Note: the PDK is modified. The flow below ran on IHP SG13G2 with a modified .lib file, in which the cells' delays, pin capacitances and power were randomly rescaled. The results are therefore not those of the original IHP SG13G2. The other PDK files (.lef, .gds, wire RC) are unchanged.

## config.mk

```make
export PLATFORM = ihp-sg13g2
export DESIGN_NAME = conv_layer_sequencer_flat
export DESIGN_NICKNAME = d
export VERILOG_FILES = /design/src/rtl/conv_layer_sequencer_if.sv /design/src/rtl/conv_layer_sequencer.sv /design/src/flat_wrapper.sv
export SDC_FILE = /design/constraint.sdc
export NUM_CORES = 1
export LEC_CHECK = 0
export BUFFER_PORTS_ARGS = -buffer_cell sg13g2_buf_2
export CORE_MARGIN = 20
export CORE_UTILIZATION = 62
export DETAILED_ROUTE_END_ITERATION = 10
export LIB_FILES = /design/modified/sg13g2_stdcell_typ_1p20V_25C.lib
export PLACE_DENSITY = 0.95
export SYNTH_ARGS = -nofsm -noshare
export SYNTH_HDL_FRONTEND = slang
export SYNTH_SLANG_ARGS = --single-unit
```

## constraint.sdc

```tcl
create_clock -name clk -period 1.6 [get_ports clk]
set_input_delay 0.24 -clock clk [delete_from_list [all_inputs] [get_ports clk]]
set_output_delay 0.24 -clock clk [all_outputs]
set_load 0.02 [all_outputs]
```

## src/rtl/conv_layer_sequencer_if.sv

```systemverilog
// ---------------------------------------------------------------------------
// conv_layer_sequencer_if
// Bundles the control and handshake signals between the convolution layer
// sequencer and its environment (parameter loader, activation source and the
// conv/pool datapath).
//
// Signals
//   start, load_req          : frame request and "load parameters first" flag
//   prm_valid / prm_ready    : weight + threshold beat handshake
//   in_valid / in_ready      : activation pixel handshake
//   stream_w_en/_addr        : weight memory write strobe and fold address
//   stream_th_en/_addr       : threshold memory write strobe and fold address
//   stream_act_en, act_flush : line-buffer push and zero-pixel injection
//   fold_addr                : output-channel fold currently being computed
//   stream_maxpool_en        : pooling stage enable for the current step
//   out_valid                : datapath output word valid
//   busy, done               : sequencer activity and frame-complete pulse
//
// Modports
//   master : environment side (drives requests and valids)
//   slave  : sequencer side
// ---------------------------------------------------------------------------
interface conv_layer_sequencer_if #(
  parameter int FOLD_LOG = 1
);
  logic                start;
  logic                load_req;
  logic                prm_valid;
  logic                prm_ready;
  logic                in_valid;
  logic                in_ready;
  logic                stream_w_en;
  logic                stream_th_en;
  logic [FOLD_LOG-1:0] stream_w_addr;
  logic [FOLD_LOG-1:0] stream_th_addr;
  logic                stream_act_en;
  logic                act_flush;
  logic [FOLD_LOG-1:0] fold_addr;
  logic                stream_maxpool_en;
  logic                out_valid;
  logic                busy;
  logic                done;

  modport master (
    output start, load_req, prm_valid, in_valid,
    input  prm_ready, in_ready, stream_w_en, stream_th_en, stream_w_addr,
           stream_th_addr, stream_act_en, act_flush, fold_addr,
           stream_maxpool_en, out_valid, busy, done
  );

  modport slave (
    input  start, load_req, prm_valid, in_valid,
    output prm_ready, in_ready, stream_w_en, stream_th_en, stream_w_addr,
           stream_th_addr, stream_act_en, act_flush, fold_addr,
           stream_maxpool_en, out_valid, busy, done
  );
endinterface

```

## src/rtl/conv_layer_sequencer.sv

```systemverilog
// ---------------------------------------------------------------------------
// conv_layer_sequencer
// Control FSM for one streaming convolution layer. A frame optionally starts
// with a parameter load (one beat per fold, or CH_OUT beats when the layer is
// unfolded), then processes W_IN*W_IN pixels followed by LAG zero-pixel
// flush steps. Every step is WAIT_ACT (1 cycle once a pixel is available),
// COMPUTE (FOLD cycles, one per fold address) and POOL (1 cycle), so the
// steady-state rate is FOLD+2 cycles per step.
//
// Ports
//   clk   : sole clock, rising edge
//   reset : synchronous active-high reset
//   bus   : conv_layer_sequencer_if.slave, see the interface for signals
// ---------------------------------------------------------------------------
module conv_layer_sequencer #(
  parameter int FOLD       = 1,
  parameter int FOLD_LOG   = (FOLD == 1) ? 1 : $clog2(FOLD),
  parameter int CH_OUT     = 64,
  parameter int W_IN       = 32,
  parameter int LAG        = W_IN + 1,
  parameter int MAXPOOL_EN = 1,
  parameter int POOL_LAT   = 2
) (
  input  logic                  clk,
  input  logic                  reset,
  conv_layer_sequencer_if.slave bus
);

  localparam int NPIX       = W_IN * W_IN;
  localparam int TOTAL      = NPIX + LAG;
  localparam int STEP_W     = $clog2(TOTAL + 1);
  localparam int LOAD_DEPTH = (FOLD == 1) ? CH_OUT : FOLD;
  localparam int BEAT_W     = (LOAD_DEPTH > 1) ? $clog2(LOAD_DEPTH) : 1;
  localparam int POS_W      = (W_IN > 1) ? $clog2(W_IN) : 1;

  localparam logic [STEP_W-1:0]   STEP_NPIX = STEP_W'(NPIX);
  localparam logic [STEP_W-1:0]   STEP_LAG  = STEP_W'(LAG);
  localparam logic [STEP_W-1:0]   STEP_LAST = STEP_W'(TOTAL - 1);
  localparam logic [BEAT_W-1:0]   BEAT_LAST = BEAT_W'(LOAD_DEPTH - 1);
  localparam logic [FOLD_LOG-1:0] FOLD_LAST = FOLD_LOG'(FOLD - 1);
  localparam logic [POS_W-1:0]    POS_LAST  = POS_W'(W_IN - 1);

  typedef enum logic [2:0] {
    IDLE,
    LOAD,
    WAIT_ACT,
    COMPUTE,
    POOL,
    DONE
  } stateT;

  stateT               state_q;
  logic [STEP_W-1:0]   stepCnt_q;
  logic [BEAT_W-1:0]   beatCnt_q;
  logic [FOLD_LOG-1:0] foldCnt_q;
  logic [POS_W-1:0]    row_q;
  logic [POS_W-1:0]    col_q;
  logic [POOL_LAT-1:0] poolPipe_q;

  logic inLoad;
  logic inWait;
  logic inCompute;
  logic inPool;
  logic pixPhase;
  logic pastLag;
  logic prmBeat;
  logic poolTrigger;

  // State decode shared by the output equations and the FSM. pixPhase marks
  // steps that consume a real pixel; later steps are flush steps. pastLag
  // means the conv output for this step is meaningful (step >= LAG).
  assign inLoad    = (state_q == LOAD);
  assign inWait    = (state_q == WAIT_ACT);
  assign inCompute = (state_q == COMPUTE);
  assign inPool    = (state_q == POOL);
  assign pixPhase  = (stepCnt_q < STEP_NPIX);
  assign pastLag   = (stepCnt_q >= STEP_LAG);
  assign prmBeat   = inLoad & bus.prm_valid;

  // A 2x2 stride-2 pooling window completes on the conv output whose row
  // and column are both odd, so only those POOL cycles launch a pulse down
  // the pooling latency delay line.
  assign poolTrigger = inPool & pastLag & row_q[0] & col_q[0];

  // Output decode. Everything except the handshake-qualified strobes is a
  // function of registered state, so reset drives every output low on the
  // following cycle. Write addresses sit at 0 for an unfolded layer.
  assign bus.prm_ready         = inLoad;
  assign bus.stream_w_en       = prmBeat;
  assign bus.stream_th_en      = prmBeat;
  assign bus.stream_w_addr     = (inLoad && FOLD != 1) ? FOLD_LOG'(beatCnt_q) : '0;
  assign bus.stream_th_addr    = (inLoad && FOLD != 1) ? FOLD_LOG'(beatCnt_q) : '0;
  assign bus.in_ready          = inWait & pixPhase;
  assign bus.stream_act_en     = inWait & (pixPhase ? bus.in_valid : 1'b1);
  assign bus.act_flush         = inWait & ~pixPhase;
  assign bus.fold_addr         = inCompute ? foldCnt_q : '0;
  assign bus.stream_maxpool_en = inPool & pastLag;
  assign bus.out_valid         = (MAXPOOL_EN != 0) ? poolPipe_q[POOL_LAT-1]
                                                   : (inPool & pastLag);
  assign bus.busy              = (state_q != IDLE);
  assign bus.done              = (state_q == DONE);

  // Main sequencer: state, step/beat/fold counters, conv output position and
  // the pooling delay line. The delay line shifts in every non-reset cycle
  // so a pulse launched by the last POOL still emerges after DONE. A reset
  // mid-LOAD leaves already written parameters in place; the next frame
  // must request a fresh load if it needs consistent parameters.
  always_ff @(posedge clk) begin
    if (reset) begin
      state_q    <= IDLE;
      stepCnt_q  <= '0;
      beatCnt_q  <= '0;
      foldCnt_q  <= '0;
      row_q      <= '0;
      col_q      <= '0;
      poolPipe_q <= '0;
    end else begin
      poolPipe_q[0] <= poolTrigger;
      for (int i = 1; i < POOL_LAT; i++) begin
        poolPipe_q[i] <= poolPipe_q[i-1];
      end

      case (state_q)
        IDLE: begin
          if (bus.start) begin
            stepCnt_q <= '0;
            beatCnt_q <= '0;
            foldCnt_q <= '0;
            row_q     <= '0;
            col_q     <= '0;
            state_q   <= bus.load_req ? LOAD : WAIT_ACT;
          end
        end

        LOAD: begin
          if (prmBeat) begin
            if (beatCnt_q == BEAT_LAST) begin
              beatCnt_q <= '0;
              state_q   <= WAIT_ACT;
            end else begin
              beatCnt_q <= beatCnt_q + BEAT_W'(1);
            end
          end
        end

        WAIT_ACT: begin
          if (!pixPhase || bus.in_valid) begin
            state_q <= COMPUTE;
          end
        end

        COMPUTE: begin
          if (foldCnt_q == FOLD_LAST) begin
            foldCnt_q <= '0;
            state_q   <= POOL;
          end else begin
            foldCnt_q <= foldCnt_q + FOLD_LOG'(1);
          end
        end

        POOL: begin
          stepCnt_q <= stepCnt_q + STEP_W'(1);
          if (pastLag) begin
            if (col_q == POS_LAST) begin
              col_q <= '0;
              row_q <= (row_q == POS_LAST) ? '0 : row_q + POS_W'(1);
            end else begin
              col_q <= col_q + POS_W'(1);
            end
          end
          state_q <= (stepCnt_q == STEP_LAST) ? DONE : WAIT_ACT;
        end

        DONE: begin
          state_q <= IDLE;
        end

        default: begin
          state_q <= IDLE;
        end
      endcase
    end
  end

endmodule

```

## src/flat_wrapper.sv

```systemverilog
// flat-port wrapper written by rule: the top's interface ports become plain ports
module conv_layer_sequencer_flat 
#(
  parameter int FOLD       = 1,
  parameter int FOLD_LOG   = (FOLD == 1) ? 1 : $clog2(FOLD),
  parameter int CH_OUT     = 64,
  parameter int W_IN       = 32,
  parameter int LAG        = W_IN + 1,
  parameter int MAXPOOL_EN = 1,
  parameter int POOL_LAT   = 2
)
  (clk, reset, bus_start, bus_load_req, bus_prm_valid, bus_in_valid, bus_prm_ready, bus_in_ready, bus_stream_w_en, bus_stream_th_en, bus_stream_w_addr, bus_stream_th_addr, bus_stream_act_en, bus_act_flush, bus_fold_addr, bus_stream_maxpool_en, bus_out_valid, bus_busy, bus_done);
  conv_layer_sequencer_if #(.FOLD_LOG(FOLD_LOG)) bus_i ();
  input  logic clk;
  input  logic reset;
  input wire logic [$bits(bus_i.start)-1:0] bus_start;
  input wire logic [$bits(bus_i.load_req)-1:0] bus_load_req;
  input wire logic [$bits(bus_i.prm_valid)-1:0] bus_prm_valid;
  input wire logic [$bits(bus_i.in_valid)-1:0] bus_in_valid;
  output wire logic [$bits(bus_i.prm_ready)-1:0] bus_prm_ready;
  output wire logic [$bits(bus_i.in_ready)-1:0] bus_in_ready;
  output wire logic [$bits(bus_i.stream_w_en)-1:0] bus_stream_w_en;
  output wire logic [$bits(bus_i.stream_th_en)-1:0] bus_stream_th_en;
  output wire logic [$bits(bus_i.stream_w_addr)-1:0] bus_stream_w_addr;
  output wire logic [$bits(bus_i.stream_th_addr)-1:0] bus_stream_th_addr;
  output wire logic [$bits(bus_i.stream_act_en)-1:0] bus_stream_act_en;
  output wire logic [$bits(bus_i.act_flush)-1:0] bus_act_flush;
  output wire logic [$bits(bus_i.fold_addr)-1:0] bus_fold_addr;
  output wire logic [$bits(bus_i.stream_maxpool_en)-1:0] bus_stream_maxpool_en;
  output wire logic [$bits(bus_i.out_valid)-1:0] bus_out_valid;
  output wire logic [$bits(bus_i.busy)-1:0] bus_busy;
  output wire logic [$bits(bus_i.done)-1:0] bus_done;
  assign bus_i.start = bus_start;
  assign bus_i.load_req = bus_load_req;
  assign bus_i.prm_valid = bus_prm_valid;
  assign bus_i.in_valid = bus_in_valid;
  assign bus_prm_ready = bus_i.prm_ready;
  assign bus_in_ready = bus_i.in_ready;
  assign bus_stream_w_en = bus_i.stream_w_en;
  assign bus_stream_th_en = bus_i.stream_th_en;
  assign bus_stream_w_addr = bus_i.stream_w_addr;
  assign bus_stream_th_addr = bus_i.stream_th_addr;
  assign bus_stream_act_en = bus_i.stream_act_en;
  assign bus_act_flush = bus_i.act_flush;
  assign bus_fold_addr = bus_i.fold_addr;
  assign bus_stream_maxpool_en = bus_i.stream_maxpool_en;
  assign bus_out_valid = bus_i.out_valid;
  assign bus_busy = bus_i.busy;
  assign bus_done = bus_i.done;
  conv_layer_sequencer #(.FOLD(FOLD), .FOLD_LOG(FOLD_LOG), .CH_OUT(CH_OUT), .W_IN(W_IN), .LAG(LAG), .MAXPOOL_EN(MAXPOOL_EN), .POOL_LAT(POOL_LAT)) u_core (.clk(clk), .reset(reset), .bus(bus_i));
endmodule
```

## ihp-sg13g2_excerpts/config.mk

```make
# Excerpt of ihp-sg13g2/config.mk
# A value set with ?= is a default, which the design's own settings replace.
export DONT_USE_CELLS += \
sg13g2_lgcp_1 \
sg13g2_sighold \
sg13g2_slgcp_1 \
sg13g2_dfrbp_2
export CORE_MARGIN ?= 17.5
export PLACE_DENSITY ?= 0.65
export MIN_ROUTING_LAYER    ?= Metal2
export MAX_ROUTING_LAYER    ?= Metal5
```

## ihp-sg13g2_excerpts/tech.lef

```lef
# Excerpt of ihp-sg13g2/lef/sg13g2_tech.lef
LAYER Metal1
  TYPE ROUTING ;
  DIRECTION HORIZONTAL ;
  PITCH 0.42 ;
  WIDTH 0.16 ;
END Metal1
LAYER Metal2
  TYPE ROUTING ;
  DIRECTION VERTICAL ;
  PITCH 0.48 ;
  WIDTH 0.20 ;
END Metal2
LAYER Metal3
  TYPE ROUTING ;
  DIRECTION HORIZONTAL ;
  PITCH 0.42 ;
  WIDTH 0.20 ;
END Metal3
LAYER Metal4
  TYPE ROUTING ;
  DIRECTION VERTICAL ;
  PITCH 0.48 ;
  WIDTH 0.20 ;
END Metal4
LAYER Metal5
  TYPE ROUTING ;
  DIRECTION HORIZONTAL ;
  PITCH 0.42 ;
  WIDTH 0.20 ;
END Metal5
# Excerpt of ihp-sg13g2/lef/sg13g2_stdcell.lef
SITE CoreSite
  CLASS CORE ;
  SIZE 0.48 BY 3.78 ;
END CoreSite
```

## ihp-sg13g2_excerpts/setRC.tcl

```tcl
# Excerpt of ihp-sg13g2/setRC.tcl
# kohm/um and pF/um, for estimates until the routed wires are extracted.
set_layer_rc -layer Metal2 -resistance 2.53519E-03 -capacitance 1.69121E-04
set_layer_rc -layer Metal3 -resistance 1.54329E-03 -capacitance 1.82832E-04
set_layer_rc -layer Metal4 -resistance 6.31424E-04 -capacitance 1.66454E-04
set_layer_rc -layer Metal5 -resistance 6.84051E-04 -capacitance 8.57431E-05
set_wire_rc -signal -resistance 2.07259E-03 -capacitance 1.73072E-04
set_wire_rc -clock -resistance 2.48603E-03 -capacitance 1.44812E-04
```

## ihp-sg13g2_excerpts/modified/cells.lib

```liberty
/* modified .lib (not the original values) */
/* An excerpt, not the whole library; the values are the modified ones that the flow read. Cells:
   for some kinds of gate, the type with the most total area after synthesis of the first run. Some
   cells of the worst setup path after synthesis of the first run are included. Some of that path's
   arcs have their delay table, with only the index points near the path's slews and loads. Further
   tables are examples, with their first few index points only. Other cells, attributes and tables
   are omitted. */
/* /design/modified/sg13g2_stdcell_typ_1p20V_25C.lib (modified) */
library (sg13g2_stdcell_typ_1p20V_25C) {
  delay_model : table_lookup;
  capacitive_load_unit (1,pf);
  leakage_power_unit : "1pW";
  time_unit : "1ns";
  voltage_unit : "1V";
  nom_voltage : 1.2;
  power_lut_template (POWER_7x7ds1) {
    variable_1 : input_transition_time;
    variable_2 : total_output_net_capacitance;
  }
  lu_table_template (TIMING_DELAY_7x7ds1) {
    variable_1 : input_net_transition;
    variable_2 : total_output_net_capacitance;
  }
  power_lut_template (passive_POWER_7x1ds1) {
    variable_1 : input_transition_time;
  }
  cell (sg13g2_a21oi_1) {
    area : 9.072;
    cell_leakage_power : 226.664;
    pin (Y) {
      direction : "output";
      function : "!((A1*A2)+B1)";
      max_capacitance : 0.3;
      timing () {
        related_pin : "A1";
        timing_sense : negative_unate;
        timing_type : combinational;
        cell_rise (TIMING_DELAY_7x7ds1) {
          index_1 ("0.0186, 0.0966");
          index_2 ("0.001, 0.0234");
          values ( \
            "0.0398737, 0.151898", \
            "0.0617506, 0.179488" \
          );
        }
      }
      internal_power () {
        related_pin : "B1";
        rise_power (POWER_7x7ds1) {
          index_1 ("0.0186, 0.0966, 0.174");
          index_2 ("0.001, 0.0234, 0.039");
          values ( \
            "0.00255754, 0.00306783, 0.00302076", \
            "0.00248975, 0.00278401, 0.00283879", \
            "0.00266538, 0.00269671, 0.00276457" \
          );
        }
      }
    }
    pin (A1) {
      direction : "input";
      capacitance : 0.00286322;
    }
    pin (A2) {
      direction : "input";
      capacitance : 0.00289702;
    }
    pin (B1) {
      direction : "input";
      capacitance : 0.00273438;
    }
  }
  cell (sg13g2_and2_1) {
    area : 9.072;
    pin (X) {
      direction : "output";
      function : "(A*B)";
      max_capacitance : 0.3;
      timing () {
        related_pin : "B";
        timing_sense : positive_unate;
        timing_type : combinational;
        cell_rise (TIMING_DELAY_7x7ds1) {
          index_1 ("0.0186, 0.0966");
          index_2 ("0.001, 0.0234");
          values ( \
            "0.0701558, 0.13831", \
            "0.100764, 0.1697" \
          );
        }
      }
    }
    pin (A) {
      direction : "input";
      capacitance : 0.00282224;
    }
    pin (B) {
      direction : "input";
      capacitance : 0.00281509;
    }
  }
  cell (sg13g2_and3_1) {
    area : 12.7008;
    cell_leakage_power : 283.058;
    pin (X) {
      direction : "output";
      function : "(A*B*C)";
      max_capacitance : 0.3;
    }
    pin (A) {
      direction : "input";
      capacitance : 0.00281465;
    }
    pin (B) {
      direction : "input";
      capacitance : 0.002791;
    }
    pin (C) {
      direction : "input";
      capacitance : 0.00279995;
    }
  }
  cell (sg13g2_buf_1) {
    area : 7.2576;
    cell_leakage_power : 178.714;
    pin (X) {
      direction : "output";
      function : "A";
      max_capacitance : 0.3;
      timing () {
        related_pin : "A";
        timing_sense : positive_unate;
        timing_type : combinational;
        cell_rise (TIMING_DELAY_7x7ds1) {
          index_1 ("0.0186, 0.0966");
          index_2 ("0.001, 0.0234, 0.039, 0.0648, 0.108");
          values ( \
            "0.0263415, 0.061117, 0.0842122, 0.122334, 0.186014", \
            "0.0439764, 0.0790908, 0.102224, 0.140286, 0.204063" \
          );
        }
      }
    }
    pin (A) {
      direction : "input";
      capacitance : 0.00310084;
    }
  }
  cell (sg13g2_dfrbpq_1) {
    area : 48.9888;
    cell_leakage_power : 806.615;
    pin (Q) {
      direction : "output";
      function : "IQ";
      max_capacitance : 0.3;
      timing () {
        related_pin : "CLK";
        timing_sense : non_unate;
        timing_type : rising_edge;
        cell_fall (TIMING_DELAY_7x7ds1) {
          index_1 ("0.0186, 0.0966");
          index_2 ("0.001, 0.0234");
          values ( \
            "0.0941138, 0.127562", \
            "0.117055, 0.15058" \
          );
        }
      }
    }
    pin (CLK) {
      direction : "input";
      capacitance : 0.00379446;
      internal_power () {
        rise_power (passive_POWER_7x1ds1) {
          index_1 ("0.0186, 0.0966, 0.174");
          values ( \
            "0.01889, 0.0182295, 0.0182746" \
          );
        }
      }
    }
    pin (D) {
      direction : "input";
      capacitance : 0.00194488;
    }
    pin (RESET_B) {
      direction : "input";
      capacitance : 0.00696872;
    }
    ff (IQ,IQN) {
      clear : "RESET_B'";
      clocked_on : "CLK";
      next_state : "D";
    }
  }
  cell (sg13g2_inv_1) {
    area : 5.4432;
    cell_leakage_power : 93.8748;
    pin (Y) {
      direction : "output";
      function : "!(A)";
      max_capacitance : 0.3;
      timing () {
        related_pin : "A";
        timing_sense : negative_unate;
        timing_type : combinational;
        cell_rise (TIMING_DELAY_7x7ds1) {
          index_1 ("0.0186, 0.0966");
          index_2 ("0.0234, 0.039");
          values ( \
            "0.0679175, 0.10251", \
            "0.101903, 0.137874" \
          );
        }
      }
    }
    pin (A) {
      direction : "input";
      capacitance : 0.00260938;
    }
  }
  cell (sg13g2_mux2_1) {
    area : 18.144;
    cell_leakage_power : 455.727;
    pin (X) {
      direction : "output";
      function : "(!S*A0)+(S*A1)";
      max_capacitance : 0.3;
      timing () {
        related_pin : "A0";
        timing_sense : positive_unate;
        timing_type : combinational;
        cell_rise (TIMING_DELAY_7x7ds1) {
          index_1 ("0.0186, 0.0966, 0.174");
          index_2 ("0.001, 0.0234, 0.039");
          values ( \
            "0.0598771, 0.1134, 0.147043", \
            "0.0867929, 0.140568, 0.174284", \
            "0.105109, 0.159561, 0.193385" \
          );
        }
      }
    }
    pin (A0) {
      direction : "input";
      capacitance : 0.00314202;
    }
    pin (A1) {
      direction : "input";
      capacitance : 0.00325961;
    }
    pin (S) {
      direction : "input";
      capacitance : 0.00570685;
    }
  }
  cell (sg13g2_nand2_1) {
    area : 7.2576;
    cell_leakage_power : 93.4324;
    pin (Y) {
      direction : "output";
      function : "!(A*B)";
      max_capacitance : 0.3;
      timing () {
        related_pin : "B";
        timing_sense : negative_unate;
        timing_type : combinational;
        cell_fall (TIMING_DELAY_7x7ds1) {
          index_1 ("0.0966, 0.174");
          index_2 ("0.001, 0.0234");
          values ( \
            "0.0346228, 0.0957348", \
            "0.0429033, 0.113888" \
          );
        }
      }
    }
    pin (A) {
      direction : "input";
      capacitance : 0.00317452;
    }
    pin (B) {
      direction : "input";
      capacitance : 0.00327593;
    }
  }
  cell (sg13g2_nor2_1) {
    area : 7.2576;
    cell_leakage_power : 132.678;
    pin (Y) {
      direction : "output";
      function : "!(A+B)";
      max_capacitance : 0.3;
      timing () {
        related_pin : "B";
        timing_sense : negative_unate;
        timing_type : combinational;
        cell_rise (TIMING_DELAY_7x7ds1) {
          index_1 ("0.0186, 0.0966, 0.174");
          index_2 ("0.001, 0.0234");
          values ( \
            "0.0280005, 0.132628", \
            "0.0460715, 0.160519", \
            "0.0558326, 0.186795" \
          );
        }
      }
      internal_power () {
        related_pin : "B";
        rise_power (POWER_7x7ds1) {
          index_1 ("0.0186, 0.0966");
          index_2 ("0.001, 0.0234, 0.039");
          values ( \
            "0.0035426, 0.00420521, 0.00420918", \
            "0.0034103, 0.0038035, 0.00385983" \
          );
        }
      }
    }
    pin (A) {
      direction : "input";
      capacitance : 0.0040441;
    }
    pin (B) {
      direction : "input";
      capacitance : 0.00388235;
    }
  }
  cell (sg13g2_o21ai_1) {
    area : 9.072;
    cell_leakage_power : 259.612;
    pin (Y) {
      direction : "output";
      function : "!((A1+A2)*B1)";
      max_capacitance : 0.3;
      timing () {
        related_pin : "A1";
        timing_sense : negative_unate;
        timing_type : combinational;
        cell_rise (TIMING_DELAY_7x7ds1) {
          index_1 ("0.0186, 0.0966");
          index_2 ("0.001, 0.0234, 0.039");
          values ( \
            "0.062831, 0.210209, 0.311125", \
            "0.0896274, 0.24067, 0.341852" \
          );
        }
      }
    }
    pin (A1) {
      direction : "input";
      capacitance : 0.00364127;
    }
    pin (A2) {
      direction : "input";
      capacitance : 0.00360785;
    }
    pin (B1) {
      direction : "input";
      capacitance : 0.0034664;
    }
  }
  cell (sg13g2_or4_1) {
    area : 14.5152;
    cell_leakage_power : 196.092;
    pin (X) {
      direction : "output";
      function : "(A+B+C+D)";
      max_capacitance : 0.3;
      timing () {
        related_pin : "A";
        timing_sense : positive_unate;
        timing_type : combinational;
        cell_rise (TIMING_DELAY_7x7ds1) {
          index_1 ("0.0186, 0.0966");
          index_2 ("0.001, 0.0234, 0.039");
          values ( \
            "0.066199, 0.134447, 0.177748", \
            "0.108417, 0.176516, 0.219832" \
          );
        }
      }
    }
    pin (A) {
      direction : "input";
      capacitance : 0.00245846;
    }
    pin (B) {
      direction : "input";
      capacitance : 0.00237229;
    }
    pin (C) {
      direction : "input";
      capacitance : 0.00234117;
    }
    pin (D) {
      direction : "input";
      capacitance : 0.00226318;
    }
  }
  cell (sg13g2_tiehi) {
    area : 7.2576;
    cell_leakage_power : 80.7119;
    pin (L_HI) {
      direction : "output";
      function : "1";
    }
  }
  cell (sg13g2_xor2_1) {
    area : 14.5152;
    cell_leakage_power : 190.362;
    pin (X) {
      direction : "output";
      function : "(A^B)";
      max_capacitance : 0.3;
      timing () {
        related_pin : "A";
        timing_sense : non_unate;
        timing_type : combinational;
        cell_rise (TIMING_DELAY_7x7ds1) {
          index_1 ("0.0186, 0.0966, 0.174");
          index_2 ("0.001, 0.0234");
          values ( \
            "0.0610752, 0.198294", \
            "0.0908332, 0.232718", \
            "0.109044, 0.261695" \
          );
        }
      }
    }
    pin (A) {
      direction : "input";
      capacitance : 0.00591763;
    }
    pin (B) {
      direction : "input";
      capacitance : 0.00528968;
    }
  }
}
```

Results with the modified .lib:
Use of the excerpt's cells after synthesis of the first run
- cells by type (library cell ; number ; area of all instances (um^2)):
    dfrbpq_1 ; 28 ; 1371.7
    nor2_1 ; 36 ; 261.3
    a21oi_1 ; 14 ; 127.0
    o21ai_1 ; 13 ; 117.9
    and3_1 ; 9 ; 114.3
    nand2_1 ; 15 ; 108.9
    xor2_1 ; 7 ; 101.6
    mux2_1 ; 5 ; 90.7
    buf_1 ; 9 ; 65.3
    and2_1 ; 6 ; 54.4
    inv_1 ; 9 ; 49.0
    or4_1 ; 2 ; 29.0
    tiehi ; 1 ; 7.3
    other types (17) ; 35 ; 406.4
    total ; 189 ; 2904.8

Slew, load and delay along the worst setup path after synthesis of the first run
No wires, ideal clock.
- path type: register to output
- launch clock arrival: 0.0000 ns
- arc by arc (library cell ; timing arc ; edge in and out ; input slew (ns) ; fanout ; output load (pF) ; cell delay (ns) ; arrival at the output (ns)):
    dfrbpq_1 ; CLK->Q ; rise->fall ; 0.0000 ; 4 ; 0.0147 ; 0.1091 ; 0.1091
    nor2_1 ; B->Y ; fall->rise ; 0.0328 ; 4 ; 0.0136 ; 0.0912 ; 0.2002
    nand2_1 ; B->Y ; rise->fall ; 0.1028 ; 5 ; 0.0172 ; 0.0800 ; 0.2802
    inv_1 ; A->Y ; fall->rise ; 0.0652 ; 3 ; 0.0258 ; 0.0937 ; 0.3739
    and2_1 ; B->X ; rise->rise ; 0.0925 ; 1 ; 0.0031 ; 0.1057 ; 0.4796
    buf_1 ; A->X ; rise->rise ; 0.0283 ; 7 ; 0.0399 ; 0.0878 ; 0.5675
    buf_1 ; A->X ; rise->rise ; 0.0903 ; 1 ; 0.0200 ; 0.0723 ; 0.6398
- data arrival time: 0.6398 ns
- data required time: 1.3600 ns
- setup slack: 0.7202 ns

Results with the modified .lib:
==> impl_metrics.ini, run 1 <==
[sta]
skew_ps = 3.12
min_period_ps = 1040
finalHoldViolations = 0
worst_pin_slew_ps = 315
fin_tns_setup_ps = 0
relSlewSlack = 0.874
slew_violations = 0
rsz0062_at_grt = no
fmax_mhz = 959
setup_viol = 0
drv_fanout = 0
fin_crit_sh = 0.652
finalWorstSetupSlack_ps = 557

[synth]
synthCells = 189
synth-xor-area-share = 0.0450
synth_most_common_cell = nor2_1
synth_comb_area_leader = simple AND/OR/NAND/NOR gates
synth-simple-area-share = 0.286
ys_top_cells_by_count = nor2_1, dfrbpq_1, nand2_1
synthMuxAreaShare = 0.0381
ys_types = 30
synth-seq-cells = 28
synth_top_area_frac = 0.472
yosys_warnings = 1
synth_area_leader_cell = dfrbpq_1
synth_flop_cell = dfrbpq_1
synth-seq-area-share = 0.472
synth_compound_area_frac = 0.106
yosys-top-cells-area = dfrbpq_1, nor2_1, a21oi_1, o21ai_1, and3_1
avgSynthCellArea_um2 = 15.4
syn_area_um2 = 2900

[die]
core_um2 = 4380
well_tap_count = 0
die_h_um = 108
die_w_um = 108
initial_core_util = 0.663
boundaryPins = 19
die_area_um2 = 11800
fp-row-count = 17

[grt]
overflow = 0
grt_pass1_wl_um = 7470
grt_pass1_vias = 1263
grt_max_degree = 9
grt_antenna_before_repair = 0
grt_use_total = 0.0560

[routing]
drtIter0Drc = 87
firstDrtPassIters = 4
ant_nets = 0
routedWlPerCell_um = 19.8
wl_metal4_um = 128
drc_errors = 0
metal2_length_um = 2510
via_count = 1350
wl_um = 4610
via_per_inst = 5.79
dr_wl_metal3_um = 1970

[worst_setup_path]
worstPathArrival_ps = 800
r2r_cells = 5
required_ps = 1360
reg2reg_to = u_core.col_q[2]
worstSetupStartpointType = flop
r2r-start = u_core.stepCnt_q[6]
path_max_fanout = 6
end_kind = output pin
path_class = flop to output pin
r2r_slack_ps = 600

[placed_design]
place_hpwl_um = 3630
gp_congestion = 0.498
place_inst = 228
place_ws_ps = 631
postPlaceCellArea_um2 = 3210
io_buffers = 15

[cts]
cts_buffers = 5
clock_path_buffers = 2
cts_setup_buffers = 0
clk_latency_ps = 110
cts_resized = 0
h-tree-depth = 2
hold_buffers = 0
root_buffer = buf_2
cts_sinks = 28
cts_tree = done
clk_pin_slew_ps = 50

[hold_path]
worstHoldStart = u_core.poolPipe_q[0]
holdPathEnd = u_core.poolPipe_q[1]
hold_depth = 1
hold_path_class = flop to flop

[layout]
fin_nets = 241
final_area_um2 = 3250
fillers = 210
antenna_cells = 0
area.growth.synth_to_final_pct = 11.9
final_cells = 233
layout-drive-gt1-share = 0.0944
final-seq-area_um2 = 1370
multi_input_area_um2 = 1380

[power_and_ir_drop]
worst_ir_drop_vdd_mv = 3.93
power.leakage_nw = 121
powerDensity_nw_per_um2 = 643

[outcome]
status = finished clean

[run]
max_cap_viol_count = 0
[per-layer routing]
| metal | share of wire | track usage | vias up |
|---|---|---|---|
| Metal1 | - | - | 718 |
| Metal5 | 0.0015 | 0 | - |
| Metal4 | 0.028 | 0 | 2 |
| Metal2 | 0.54 | 0.152 | 594 |
| Metal3 | 0.43 | 0.0813 | 36 |
[cell usage in the layout (no fill, tap or decap)]
master	instances
a21o_1	1
a21oi_1	14
a221oi_1	2
a22oi_1	2
and2_1	6
and3_1	9
buf_1	6
buf_2	20
dfrbpq_1	28
inv_1	9
mux2_1	5
mux2_2	1
nand2_1	15
nand2b_1	1
nand3_1	2
nand3b_1	5
nand4_1	6
nor2_1	36
nor2b_1	3
nor3_1	1
nor4_1	2
nor4_2	1
o21ai_1	13
or2_1	3
or4_1	2
tiehi	28
tielo	3
xnor2_1	2
xor2_1	7
[flip-flops by register name (all words and copies together), names as in the netlist]
signal,count
u_core.state_q,3
u_core.stepCnt_q,11
u_core.poolPipe_q,2
u_core.beatCnt_q,6
u_core.col_q,5
u_core.row_q,1
[cell type report]
| cell class | count | area share |
|---|---|---|
| Multi-Input combinational cell | 139 | 0.425 |
| Sequential cell | 28 | 0.422 |
| Tie cell | 31 | 0.0692 |
| Timing Repair Buffer | 21 | 0.0552 |
| Inverter | 9 | 0.0151 |
| Clock buffer | 5 | 0.0140 |
[cells by family after synthesis]
kind of cell / Yosys count
AND/OR/NAND/NOR: 92
buffers and inverters: 20
other: 2
XOR/XNOR: 9
multiplexers: 6
flip-flops: 28
AO/OA/AOI/OAI: 32
[worst max path at each step]
stage	startpoint	to	slack, ps	cells past startpoint
after floorplan	u_core.state_q[2]	bus_stream_w_en	720	6
after detailed placement	u_core.stepCnt_q[6]	u_core.col_q[0]	630	4
after global placement	u_core.stepCnt_q[7]	u_core.col_q[2]	660	5
after global routing	u_core.state_q[2]	bus_stream_th_en	470	5
after CTS	u_core.stepCnt_q[1]	bus_stream_maxpool_en	560	4
final	u_core.stepCnt_q[1]	bus_stream_maxpool_en	560	4
[report_power, final]
part / total, W / internal [W] / switching [W]
sequential: 0.00164 / 0.00163 / 0.00000831
combinational: 0.000177 / 0.0000698 / 0.000107
clock: 0.000270 / 0.000101 / 0.000169
[worst max-delay path: stages (launching register included)]
cell	delay, ps
dfrbpq_1	140
or4_1	240
o21ai_1	130
a21oi_1	120
buf_2	70
[stage by stage]
stage                     power, W   util  hold WS (ps)
after floorplan            0.00180      -           161
after global placement     0.00184  0.732           163
after detailed placement   0.00184  0.732           163
after CTS                  0.00209  0.742           169
after global routing       0.00213  0.742           176
final                      0.00209  0.742           167
(Power assumes the default switching activity.)
==> inputs of run 2 (changes only) <==
--- a/config.mk
+++ b/config.mk
@@ -5,12 +5,13 @@
 export SDC_FILE = /design/constraint.sdc
 export NUM_CORES = 1
 export LEC_CHECK = 0
+export ABC_AREA = 1
 export BUFFER_PORTS_ARGS = -buffer_cell sg13g2_buf_2
 export CORE_MARGIN = 20
-export CORE_UTILIZATION = 62
+export CORE_UTILIZATION = 52
 export DETAILED_ROUTE_END_ITERATION = 10
 export LIB_FILES = /design/modified/sg13g2_stdcell_typ_1p20V_25C.lib
-export PLACE_DENSITY = 0.95
+export PLACE_DENSITY = 0.89
 export SYNTH_ARGS = -nofsm -noshare
 export SYNTH_HDL_FRONTEND = slang
 export SYNTH_SLANG_ARGS = --single-unit
==> constraint.sdc (replaced) <==
create_clock -name clk -period 0.9 [get_ports clk]
set_input_delay 0.135 -clock clk [delete_from_list [all_inputs] [get_ports clk]]
set_output_delay 0.135 -clock clk [all_outputs]
set_load 0.02 [all_outputs]
Results with the modified .lib:
==> run 2 against run 1 <==
Power is 130% higher. Via count is 11% higher. Count of clock-buffer cells in the layout stayed put. Non-clock buffer count is 1 lower. Largest power group unchanged. Sequential cell count stayed put. Sequential share of layout area is 2.4 points lower. First-iteration DRC count is 20% lower. Clock skew is 2.0 ps lower. Critical path depth is 4 higher.
==> impl_metrics.ini, run 2 <==
[synth]
ys_top_cells_by_count = inv_1, nand2_1, nand3_1
synth_most_common_cell = inv_1
yosys_warnings = 1
ys_types = 23
synth_area_leader_cell = dfrbpq_1
syn_area_um2 = 3030
synth-seq-area-share = 0.453
synth_top_area_frac = 0.453
avgSynthCellArea_um2 = 12.6
yosys-top-cells-area = dfrbpq_1, nand2_1, nand3_1, inv_1, nand2b_1
synth_flop_cell = dfrbpq_1
synthCells = 241
synth-seq-cells = 28

[sta]
worst_pin_slew_ps = 152
setup_viol = 0
finalHoldViolations = 0
holdWs_ps = 167
fmax_mhz = 1270
fin_tns_setup_ps = 0
skew_ps = 1.13
min_period_ps = 788
rsz0062_at_grt = no
relSlewSlack = 0.939
fin_crit_sh = 0.876
drv_fanout = 0
slew_violations = 0

[worst_setup_path]
worstSetupStartpointType = flop
end_kind = output pin
required_ps = 760
worstPathArrival_ps = 650
reg2reg_to = u_core.beatCnt_q[5]
path_class = flop to output pin
path_cells = inv_8 > nand2_2 > inv_1 > nand2_1 > inv_2 > nand2_1 > inv_1 > buf_2
path_max_fanout = 7
r2r_slack_ps = 130
critPathSlowestCell = dfrbpq_1
cpPeakStageDelay_ps = 140
critPathBufInv = 5
crit_family = buffers and inverters
r2r_cells = 8
r2r-start = u_core.state_q[0]
path_depth = 8

[cts]
cts_setup_buffers = 0
h-tree-depth = 2
clk_latency_ps = 100
cts_resized = 0
clk_pin_slew_ps = 30
root_buffer = buf_4
clock_path_buffers = 2
cts_tree = done
cts_buffers = 5
hold_buffers = 0
cts_sinks = 28

[placed_design]
postPlaceCellArea_um2 = 3370
io_buffers = 15
place_hpwl_um = 3810
place_inst = 285
gp_congestion = 0.521

[routing]
wl_metal4_um = 186
drc_errors = 0
via_per_inst = 5.16
firstDrtPassIters = 4
drtIter0Drc = 70
via_count = 1496
dr_wl_metal3_um = 1970
metal2_length_um = 2600
wl_um = 4760
routedWlPerCell_um = 16.4
ant_nets = 0

[layout]
regMostFlops = u_core.stepCnt_q
largest_register_ffs = 11
final_area_um2 = 3450
final_cells = 290
final_cell_mix = inv_1, nand2_1, nand3_1
final_common_cell = inv_1
top_regs = u_core.stepCnt_q: 11 flops, u_core.beatCnt_q: 6 flops, u_core.col_q: 5 flops
antenna_cells = 0
fillers = 292
layout-drive-gt1-share = 0.110
area.growth.synth_to_final_pct = 13.8
fin_nets = 298

[grt]
overflow = 0
metal3_usage = 0.0753
grt_antenna_before_repair = 0
grt_max_degree = 9
top_usage_layer = Metal2
grt_pass1_vias = 1505
metal2_usage = 0.139
grt_pass1_wl_um = 8070
grt_util_metal4 = 0.000697
grt_use_total = 0.0516

[outcome]
status = finished clean

[power_and_ir_drop]
worst_ir_drop_vdd_mv = 14.1
power.leakage_nw = 196
powerDensity_nw_per_um2 = 1370

[die]
fp-row-count = 19
core_um2 = 5450
initial_core_util = 0.556
boundaryPins = 19
die_w_um = 116
well_tap_count = 0
die_h_um = 116
die_area_um2 = 13500

[hold_path]
holdPathEnd = u_core.poolPipe_q[0]
hold_depth = 2
worstHoldStart = u_core.row_q[0]
hold_path_class = flop to flop

[run]
max_cap_viol_count = 0
run 2: cell types whose count changed in the layout (fill, tap and decap cells not counted), moves of 10 or more:
cell      before  now
nand2_1       15   53
inv_1          9   58
nor2_1        36    7
nand3_1        2   35
nand2b_1       1   11
run 2: stage by stage:
stage / power [W] / utilization / setup WS, ps
final: 0.00471 / 0.633 / 112
after global routing: 0.00488 / 0.633 / 31.9
after CTS: 0.00473 / 0.633 / 97.2
after detailed placement: 0.00410 / 0.619 / 149
after global placement: 0.00407 / 0.619 / 189
after floorplan: 0.00383 / - / 248
run 2: layer usage:
metal | vias to the layer above | part of all wire
Metal5 | - | 0
Metal4 | 0 | 0.039
Metal3 | 31 | 0.41
Metal2 | 643 | 0.55
Metal1 | 822 | -
run 2: final cells by class:
cell class / instances / area, µm² / area share
Tie cell: 31 / 225 / 0.0653
Sequential cell: 28 / 1370 / 0.398
Clock buffer: 5 / 72.6 / 0.0211
Multi-Input combinational cell: 142 / 1230 / 0.357
Inverter: 64 / 374 / 0.108
Timing Repair Buffer: 20 / 172 / 0.0500
run 2: cells by family after synthesis:
logic type             share of synthesized area
buffers and inverters                      0.135
AOI/OAI and AO/OA                         0.0713
and+or+nand+nor                            0.335
other                                    0.00480
DFF                                        0.453
run 2: how the worst max path moves through the flow:
stage	from	to	slack, ps
finish	u_core.state_q[1]	bus_stream_maxpool_en	110
floorplan	u_core.state_q[2]	bus_stream_w_en	250
CTS	u_core.state_q[1]	bus_stream_maxpool_en	100
detailed placement	u_core.state_q[0]	u_core.beatCnt_q[5]	150
global placement	u_core.state_q[1]	u_core.col_q[4]	190
global route	u_core.state_q[1]	bus_stream_maxpool_en	30
run 2: report_power, final:
part / switching (W) / internal, W
clock: 0.000307 / 0.000325
combinational: 0.000561 / 0.000398
sequential: 0.0000616 / 0.00306
total: 0.000930 / 0.00378
run 2: worst min-delay path: stages, from the launching register on:
cell and delay [ps]:
dfrbpq_1 110, nand4_1 20, inv_1 20
